[config.mk]
export PLATFORM = asap7
export DESIGN_NAME = ring_counter_4bit
export DESIGN_NICKNAME = d
export VERILOG_FILES = /design/src/rtl/ring_counter_4bit.sv
export SDC_FILE = /design/constraint.sdc
export NUM_CORES = 1
export LEC_CHECK = 0
export ABC_AREA = 1
export BUFFER_PORTS_ARGS = -buffer_cell BUFx2_ASAP7_75t_R
export CAP_MARGIN = 10
export CORE_AREA = 1 1 5.1 5.3
export CORNER = TC
export DETAILED_ROUTE_END_ITERATION = 8
export DIE_AREA = 0 0 6.1 6.3
export GPL_TIMING_DRIVEN = 0
export HOLD_SLACK_MARGIN = 2.0
export PLACE_DENSITY = 0.42
export SYNTH_ARGS = -nofsm -noshare
export SYNTH_HDL_FRONTEND = slang
export SYNTH_SLANG_ARGS = --single-unit
[constraint.sdc]
# times in ps, capacitances in fF
create_clock -name clk -period 190 [get_ports clk]
set_clock_uncertainty 15 [all_clocks]
set_input_delay 19 -clock clk [delete_from_list [all_inputs] [get_ports clk]]
set_output_delay 19 -clock clk [all_outputs]
set_load 1 [all_outputs]
[src/rtl/ring_counter_4bit.sv]
// Purpose : 4-bit self-correcting one-hot ring counter that rotates left on every clock.
// Latency : Q is the state register itself; it updates on the same rising edge that advances the state.
// Backpres: none. The counter free-runs with no enable, load or direction control.
//
// Ports
//   clk   : single clock; all state changes happen on its rising edge
//   reset : asynchronous, active-high; forces Q to INIT immediately and holds it there
//   Q     : ring counter state, driven directly from a 4-bit register
//
// Parameter
//   INIT  : one-hot value loaded on reset and when the register is found in a non-one-hot state
module ring_counter_4bit #(
    parameter logic [3:0] INIT = 4'b0001
) (
    input  logic       clk,
    input  logic       reset,
    output logic [3:0] Q
);

    logic [3:0] q_q;
    logic [3:0] q_d;
    logic       onehot;

    // One-hot test: nonzero, and clearing the lowest set bit leaves nothing.
    // This catches both 0000 and any multi-bit pattern, such as a power-up
    // value or an upset, so the ring self-recovers in a single edge.
    always_comb begin
        onehot = (q_q != 4'b0000) && ((q_q & (q_q - 4'd1)) == 4'b0000);
    end

    always_comb begin
        q_d = INIT;
        if (onehot) begin
            q_d = {q_q[2:0], q_q[3]};
        end
    end

    always_ff @(posedge clk or posedge reset) begin
        if (reset) begin
            q_q <= INIT;
        end else begin
            q_q <= q_d;
        end
    end

    assign Q = q_q;

endmodule

Yosys cells after proc, flatten, opt, wreduce, memory -nomap -nowiden:

Cells that the tools add are included.
W data, S select, Z words.

* register bits after elaboration: 4
* input port bits: 2
* output and inout port bits: 4

* add/subtract/negate cells: 1
* mux-type cells: 1
* bitwise logic cells: 1
* reductions and logical operators: 3

Operators by type and width (number)
* $and A4 B4 Y4: 1
* $logic_not A4 Y1: 1
* $mux W4: 1
* $reduce_bool A4 Y1: 1
* $sub A4 B1 Y4 const B: 1
* $logic_and A1 B1 Y1: 1

Logic depth before layout (Yosys ltp):

Gate-level depths: netlist of run 1.

* depth in word-level cells: 5
* depth in mapped cells: 3
* depth with buffers taken out: 3

Worst setup path before layout of run 1:

Ideal clock, no wire load.

* kind: reg2reg
* start point: register q_q[3] (netlist: Q[3])
* end point: register q_q[0] (netlist: Q[0])
* data arrival time: 136.3 ps
* data required time: 147.8 ps
* path slack: 11.6 ps
* cell stages (with the launch flop): 4
* path buffers: 0
* cell sequence: DFFASRHQNx1 > XNOR2x1 > NAND2x1 > NAND3x1

* word-level cells in the longest chain between the ends: 5
* elaborated cells on any way between the ends: 6
* classes of those cells: add/sub (1); mux (1); bitwise (1); reduce/logical (3)

RTL lines
* from (decl): line 20 `logic [3:0] q_q;`
* from (signal assigned): line 42 `q_q <= q_d;`
* $sub A4 B1 Y4: line 28 `onehot = (q_q != 4'b0000) && ((q_q & (q_q - 4'd1)) == 4'b0000);`
* $and A4 B4 Y4: line 28
* $logic_not A4 Y1: line 28
* $logic_and A1 B1 Y1: line 28
* $mux W4 (*): line 33 `if (onehot) begin`
* net q_d[0]: line 21 `logic [3:0] q_d;`

Mark *: on every way through the listed nets, which the timed path passes. The rest lies on a longest branch.

Worst setup path after layout of run 1:

* start point: register q_q[1] (netlist: Q[1])
* end point: output port Q[1]

RTL lines
* to (decl): line 17 `output logic [3:0] Q`

No word-level cell between the ends.

==> results.txt, run 1 <==
The library cell used most frequently in the layout, excluding fill and tap cells, is BUFx2_ASAP7_75t_R. In this run the worst path has a maximum fanout of 3. The setup slack after layout is 7.22 ps. The number of max-slew violations in the final report is 0. The last element of the critical path is Q[1].

For this block, the initial DRC count from the detailed router was 1. The number of vias per cell after detailed routing came out at 3.43. The sink count of the clock tree came out at 4. The cell area that synthesis handed to floorplanning was 2.95 um2. The share of synthesized area occupied by flip-flops and latches came out at 51.5%.

In the synthesized netlist, the number of instances is 18. The largest individual stage delay along the critical path comes from the cell DFFASRHQNx1_ASAP7_75t_R. The slack of the worst reg-to-reg path came out at 10 ps.

The weighted congestion reported at the end of routability-driven placement came out at 0.457. The portion of total power attributed to the clock network came out at 57.7%. Setup repair after global routing left no endpoint under its margin. For the pin with the worst max-slew slack, the measured transition is 54.4 ps.

Dividing the detail-routed wire length by the instance count gives 0.836 um. In this run, CTS created clock tree buffers numbering 3. The overall routed net length is 56 um. STA classifies the critical path endpoint as an output pin. The post-synthesis simple-gate area fraction is 19.3%. The synthesized netlist devotes 11.9% of its cell area to XOR and XNOR gates.

The first global-routing pass estimated 82 um of wire. The tightest min-delay check is of the in2async type. For this run, design rule violations remaining after detail routing come to 0.

The net switching component of the power came out at 10.6 uW. The setup path with the least slack is of type reg2out. TritonCTS built the clock tree.

The combinational group share of total power came out at 4.9%. The count of cells resized by post-cts repair came out at 0. The maximum vdd ir drop is 1500 uV. The largest net degree at the start of global routing is 7. The synthesis-to-layout area growth came out at 78.7%.

Before antenna repair, the detailed router went through 2 iterations. After routing, the total negative slack on setup checks comes to 0 ps. The die outline height came out at 6.30 um.

The number of fillers in the final layout is 85. Of the available clock period, the critical path in the final layout requires 96.2%. The effective utilization at floorplan came out at 18.0%.

The synthesized area per cell is 0.164 um2. The post-place setup slack is 6.28 ps. The number of top-level design ports came out at 6.

The portion of total power attributed to sequential cells came out at 37.4%. For this run, the number of Yosys warnings is 1. The largest single stage delay on the critical path is 76 ps. The library cells used most frequently in the layout, excluding fill and tap cells, are 10 x BUFx2_ASAP7_75t_R, 5 x BUFx3_ASAP7_75t_R, 4 x DFFASRHQNx1_ASAP7_75t_R, 4 x TIEHIx1_ASAP7_75t_R, 3 x INVx3_ASAP7_75t_R. The flip-flop count of the largest register after layout is 4. The signal on the critical path passes through INVx3 > BUFx2. The die extent in x came out at 6.10 um. The instance count after placement with tap cells included came out at 56. Setup violations remaining at the end of the flow were counted as 0.

STA puts the critical path data required time at 156 ps. The remaining antenna violation count came out at 0. The number of max-capacitance violations reported is 0.

The number of rows created at floorplan is 15. After synthesis, the largest family of logic cells by area is simple AND/OR/NAND/NOR gates. The floorplan die area came out at 38.4 um2. The clock latency of the later-clocked register in the worst-skew pair came out at 34 ps. The cell depth of the worst flop-to-flop path came out at 4. The detailed placement HPWL is 42.5 um. The via count of the first global-routing pass was 218. The post-layout utilization of the core is 32.1%. The count of placed standard cells in the final layout, fillers left out is 67. The peak clock frequency supported by timing came out at 5470 MHz.

The final net count is 41. The maximum clock path buffer count came out at 2. The number of distinct library cells after synthesis came out at 11. The count of buffers added on input and output ports is 5. For this run, the total global-route usage over all layers was measured as 1.93%. The register clock-pin slew on the reported worst setup and hold paths is 9 ps.

The fraction of final layout cells with drive strength greater than 1 came out at 56.8%. In this run the power density over the cells is 8290 nW/um2. The number of antenna diodes is 0.

Headroom to the max-slew limit came out at 83.0%. The worst register-to-register path begins at Q[2]$_DFF_PP0_. The global route total overflow came out at 0. The total area inside the core boundary comes to 16.4 um2.

The tree is rooted in a BUFx2_ASAP7_75t_R. For the worst setup path, the data arrival time is 149 ps. The count of H-tree levels built during CTS came out at 1. The final critical delay including setup and external delays came out at 183 ps. In this run the worst setup path begins at Q[1]$_DFF_PP0_.

The run finished with clean final reports. The post-synthesis compound-gate area fraction is 4.95%. Overall power consumption after layout is estimated at 43.6 uW. STA classifies the critical path startpoint as a register.

In this run switching power makes up 24.3% of total power. The endpoint identified for the worst register-to-register timing path is Q[0]$_DFF_PP1_. The leakage component of the power is 0.00505 uW. The number of hold violations in the final report is 0. The internal power of the cells totals 33.0 uW. The routed layout has 230 vias.

The number of storage elements in the synthesis netlist is 4. The area share of fa/ha/maj cells after synthesis is 0%.
-- critical path, delay by kind of cell, from the launching register on --
family | cells | cell delay [ps]
DFF | 1 | 76
buffers and inverters | 2 | 39
-- stage by stage --
| step | hold WS [ps] | cell area, um2 |
|---|---|---|
| after floorplan | -7.93 | 3.08 |
| after global placement | 10.5 | 4.32 |
| after detailed placement | 10.9 | 4.32 |
| after CTS | 9.20 | 4.83 |
| after global routing | 9.96 | 5.26 |
| final | 9.14 | 5.26 |
-- cells in the mapped netlist --
cell / count / area share [%]
INVx1_ASAP7_75t_R: 1 / 1.5
AND4x1_ASAP7_75t_R: 2 / 6.9
OAI22x1_ASAP7_75t_R: 1 / 5.0
XNOR2x1_ASAP7_75t_R: 2 / 12
DFFASRHQNx1_ASAP7_75t_R: 4 / 51
NAND3x1_ASAP7_75t_R: 1 / 5.4
AND4x2_ASAP7_75t_R: 1 / 4.0
INVx2_ASAP7_75t_R: 1 / 2.0
NAND2x1_ASAP7_75t_R: 1 / 3.0
TIEHIx1_ASAP7_75t_R: 1 / 1.5
INVx3_ASAP7_75t_R: 3 / 7.4
-- layer usage --
layer  share of wire (%)  GRT usage (%)  vias to the layer above  wire length (um)
M3                    54           3.34                        9                30
M4                     0          0.688                        9                 0
M7                     0              0                        -                 0
M6                     0              0                        0                 0
M5                    14           2.94                        0                 8
M1                     -              -                       89                 -
M2                    29           2.68                      123                16
-- worst min-delay path by stage --
stage / start / end / slack (ps) / cells after the start
2_1_floorplan: reset / Q[1]$_DFF_PP0_ / -8 / 1
3_3_place_gp: reset / Q[1]$_DFF_PP0_ / 10 / 2
3_5_place_dp: reset / Q[1]$_DFF_PP0_ / 11 / 2
4_1_cts: reset / Q[3]$_DFF_PP0_ / 9 / 4
5_1_grt: reset / Q[3]$_DFF_PP0_ / 10 / 4
6_report: reset / Q[3]$_DFF_PP0_ / 9 / 4
-- power groups by stage --
stage                     clock network, uW  registers, uW  logic (uW)
after floorplan                           0           16.6        1.00
after global placement                    0           16.6        1.40
after detailed placement                  0           16.6        1.42
after CTS                              25.5           16.3        2.10
after global routing                   26.9           16.3        2.26
final                                  25.2           16.3        2.12
-- cells by family (layout without fill, tap and decap cells) --
kind of cell    count (synthesis)  in the layout
compound gates                  1              1
other cells                     1              4
buf+inv                         5             21
flops                           4              4
xor+xnor                        2              2
simple gates                    5              5
-- repair_timing --
item	CTS	global route
setup endpoints to repair	1	3
pin swaps	0	0
hold buffers	2	0
setup buffers	1	5
hold endpoints to repair	4	0
-- cell type report --
class                   instances  area (um2)  area share, %
repair buffers                 13        1.09           20.8
well taps                      30       0.875           16.6
tie cells                       4       0.175           3.32
inverters                       5       0.321           6.09
multi-input cells               8        1.06           20.2
clock buffers                   3       0.219           4.16
flip-flops and latches          4        1.52           28.8
Note: power is estimated with default switching activity, not from simulation.
==> inputs of run 2 (changes only) <==
--- a/config.mk
+++ b/config.mk
@@ -5,16 +5,16 @@
 export SDC_FILE = /design/constraint.sdc
 export NUM_CORES = 1
 export LEC_CHECK = 0
-export ABC_AREA = 1
 export BUFFER_PORTS_ARGS = -buffer_cell BUFx2_ASAP7_75t_R
 export CAP_MARGIN = 10
 export CORE_AREA = 1 1 5.1 5.3
 export CORNER = TC
+export CTS_CLUSTER_DIAMETER = 8
 export DETAILED_ROUTE_END_ITERATION = 8
 export DIE_AREA = 0 0 6.1 6.3
 export GPL_TIMING_DRIVEN = 0
 export HOLD_SLACK_MARGIN = 2.0
-export PLACE_DENSITY = 0.42
+export PLACE_DENSITY = 0.4
 export SYNTH_ARGS = -nofsm -noshare
 export SYNTH_HDL_FRONTEND = slang
 export SYNTH_SLANG_ARGS = --single-unit
==> run 2 against run 1 <==
Largest power group unchanged. Largest cell class unchanged. Sequential cell count is the same. Fmax down 2.2%. First-iteration DRC count decreased by 100%. Non-clock buffer count decreased by 5. Combinational power is 2% higher. Die area unchanged. Sequential power is essentially flat.
==> results.txt, run 2 <==
The flow ran to the end, and the final reports show no timing, DRC or antenna violations. The largest fanout of any net on the critical path is 5 (+2). The number of max-slew violations in the final report is 0 (unchanged).

The synthesized area per cell is 0.168 um2 (+2.5%). The number of buffers added by the clock tree synthesis step is 3 (unchanged). The kind of end point of the critical path is an output pin. The final net count is 34 (-17%).

The fraction of final layout cells with drive strength greater than 1 is 50.0% (-6.8 points). Relative to the synthesized area, the layout overhead comes to 67.9%. The cell-internal power came out at 33.0 uW (about the same). The effective utilization at floorplan is 16.4% (-1.6 points).

The overall routed net length came out at 51 um (-8.9%). The register clock-pin slew on the reported worst setup and hold paths is 9 ps (about the same). The proportion of netlist area held by the largest area contributor came out at 56.5% (+5.0 points). The post-layout instance area came out at 4.51 um2 (-14%). The via count of the first global-routing pass came to 205 (-6.0%). The maximum clock path buffer count was 2 (unchanged). The main flop type after synthesis is DFFASRHQNx1_ASAP7_75t_R.

The net switching fraction of the power came out at 23.9% (-0.41 points). The number of rows created at floorplan is 15 (unchanged). The global route total overflow is 0 (unchanged). The post-route setup TNS is 0 ps (unchanged).

The portion of total power attributed to the clock network is 57.4% (-0.3 points). The combinational group share of total power came out at 5.0% (about the same). The instance count after placement with tap cells included was 54 (-3.6%). The final critical delay including setup and external delays came to 187 ps (+4.03 ps). STA classifies the critical path startpoint as a register. The actual slew at the worst max-slew pin came out at 67.8 ps (+13.4 ps).

The number of distinct library cells after synthesis is 9 (-2). The sink count of the clock tree is 4 (unchanged). The cell depth of the worst setup path is 2 (unchanged). The global-route wire length before repair came out at 75 um (-8.5%). The post-synthesis instance total was 16 (-2). The number of storage elements in the synthesis netlist is 4 (unchanged). The number of max-capacitance violations reported is 0 (unchanged). The worst slew margin relative to its limit is 78.8% (-4.2 points). The required time of the critical path is 156 ps (about the same). The buffering stage count on the worst path with inverters included is 2 (unchanged). Setup repair after global routing left no endpoint under its margin. The largest net degree at the start of global routing came out at 6 (-1). The initial DRC count came out at 0 (-1). The tree is rooted in a BUFx2_ASAP7_75t_R. The number of optimization iterations in the first detailed-route pass is 1 (-1).

The net switching component of the power is 10.4 uW (-2.2%). The share of flip-flops with an asynchronous set or reset came out at 100% (unchanged). The die extent in x is 6.10 um (unchanged). The weighted congestion reported at the end of routability-driven placement came out at 0.457 (unchanged). The peak clock frequency supported by timing is 5350 MHz (-2.2%). The residual DRC count came out at 0 (unchanged). The placeable core area came out at 16.4 um2 (unchanged).

The mean routed wirelength per cell came out at 0.850 um (+1.7%). The longest individual stage delay on the worst path is 83 ps (+8 ps). By area the synthesized netlist is led by DFFASRHQNx1_ASAP7_75t_R 57%, AND4x1_ASAP7_75t_R 11%, AO211x2_ASAP7_75t_R 8.7%.

The floorplan die area is 38.4 um2 (unchanged). The tightest min-delay check is of the in2async type. The number of vias per cell after detailed routing came to 3.67 (+6.8%).

The count of H-tree levels built during CTS is 1 (unchanged). The cell depth of the worst flop-to-flop path is 3 (-1). The portion of total power attributed to sequential cells came out at 37.6% (+0.2 points). The worst endpoint data arrival time came out at 153 ps (+4 ps). The clock latency of the later-clocked register in the worst-skew pair came out at 34 ps (about the same). The share of synthesized area occupied by flip-flops and latches is 56.5% (+5.0 points). The number of fillers in the final layout is 89 (+4.7%). The critical path goes through INVx3 > BUFx2. The number of antenna diodes came out at 0 (unchanged). The synthesis warning total came to 1 (unchanged). The power density relative to cell area came out at 9630 nW/um2 (+16%). The detailed-route via count came out at 220 (-4.3%).

For this design, the slowest cell found on the critical path is DFFASRHQNx1_ASAP7_75t_R. In this design, the largest share of critical-path delay is due to flip-flops. The count of cells resized by post-cts repair was 0 (unchanged).

Leaving out fill and tap cells, the most frequent cells in the layout are 10 x BUFx2_ASAP7_75t_R, 4 x DFFASRHQNx1_ASAP7_75t_R, 4 x TIEHIx1_ASAP7_75t_R. The netlist area before placement is 2.68 um2 (-8.9%). The count of placed standard cells in the final layout, fillers left out is 60 (-10%).

The leakage component of the power was 0.00326 uW (-35%). The detailed placement HPWL was 38.1 um (-10%). The flip-flop count of the largest register after layout came out at 4 (unchanged). The number of top-level design ports is 6 (unchanged). The placed cell area is 4.05 um2 (-6.1%). The total of endpoints with negative setup slack in the final report is 0 (unchanged). The post-route clock period utilization came out at 98.3% (+2.1 points). The die outline height is 6.30 um (unchanged). The number of buffer cells added on primary ports came out at 5 (unchanged). The number of hold violations in the final report is 0 (unchanged). The maximum vdd ir drop came to 2740 uV (+83%).

The cell accounting for the most synthesized area is DFFASRHQNx1_ASAP7_75t_R. TritonCTS built the clock tree. Ranked by instance count, the synthesized netlist is headed by 4 x DFFASRHQNx1_ASAP7_75t_R, 3 x AND4x1_ASAP7_75t_R, 2 x INVx1_ASAP7_75t_R, 2 x INVx3_ASAP7_75t_R. The most instantiated library cell after synthesis is DFFASRHQNx1_ASAP7_75t_R. The total track usage is 1.75% (-0.17 points). The remaining antenna violation count came out at 0 (unchanged). Leaving out fill and tap cells, the most frequent cell in the layout is BUFx2_ASAP7_75t_R. The worst hold slack came out at 10.7 ps (+1.54 ps).

By startpoint and endpoint, the worst setup path is classified as reg2out.
run 2: metrics by stage:
stage	setup slack [ps]	power, uW	util, %
6_report	3.19	43.4	27.5
5_1_grt	0.0312	44.6	27.5
4_1_cts	3.10	43.4	26.9
3_5_place_dp	11.5	18.0	24.7
3_3_place_gp	13.2	18.0	24.7
2_1_floorplan	18.1	17.6	-
run 2: final timing paths:
kind | start | end | slack [ps]
worst max register to register | Q[2]$_DFF_PP0_ | Q[0]$_DFF_PP1_ | 5
min in group clk | Q[3]$_DFF_PP0_ | Q[1]$_DFF_PP0_ | 60
worst min-delay path | reset | Q[2]$_DFF_PP0_ | 11
worst max-delay path | Q[0]$_DFF_PP1_ | Q[0] | 3
worst min register to register | Q[3]$_DFF_PP0_ | Q[1]$_DFF_PP0_ | 60
max in group asynchronous | reset | Q[0]$_DFF_PP1_ | 120
run 2: kinds of logic (layout without fill, tap and decap cells):
logic type | count (synthesis) | count (layout) | synth area share, %
XOR/XNOR | 1 | 1 | 6.52
buffers and inverters | 5 | 16 | 10.9
flip-flops | 4 | 4 | 56.5
other | 1 | 4 | 1.63
AND/OR/NAND/NOR | 3 | 3 | 11.4
AO/OA/AOI/OAI | 2 | 2 | 13.0
run 2: routing by layer:
layer  up-vias  GRT usage (%)  wire length (um)
M1          74              -                 -
M2         127           3.29                20
M3          18           2.60                20
M4           1           2.06                 8
M5           0          0.979                 2
M6           0              0                 0
M7           -              0                 0
run 2: tightest hold or removal path: stages:
cell,delay (ps)
BUFx2_ASAP7_75t_R,15
BUFx2_ASAP7_75t_R,17
BUFx2_ASAP7_75t_R,17
INVx1_ASAP7_75t_R,18
run 2: cell type report:
cell class                      count  area (um2)  share of cell area (%)
Tap cell                           30       0.875                    19.4
Timing Repair Buffer                8       0.598                    13.3
Sequential cell                     4        1.52                    33.7
Tie cell                            4       0.175                    3.88
Clock buffer                        3       0.219                    4.85
Inverter                            5       0.292                    6.47
Multi-Input combinational cell      6       0.831                    18.4
run 2: what timing repair did:
action                     in CTS  in global routing
hold endpoints to repair        4                  0
setup buffers                   0                  1
hold buffers                    2                  0
setup endpoints to repair       0                  1
run 2: power groups by stage:
| stage | registers (uW) | clock network (uW) | logic, uW |
|---|---|---|---|
| after floorplan | 16.6 | 0 | 1.00 |
| after global placement | 16.6 | 0 | 1.41 |
| after detailed placement | 16.6 | 0 | 1.43 |
| after CTS | 16.3 | 25.0 | 2.12 |
| after global routing | 16.3 | 26.0 | 2.30 |
| final | 16.3 | 24.9 | 2.16 |
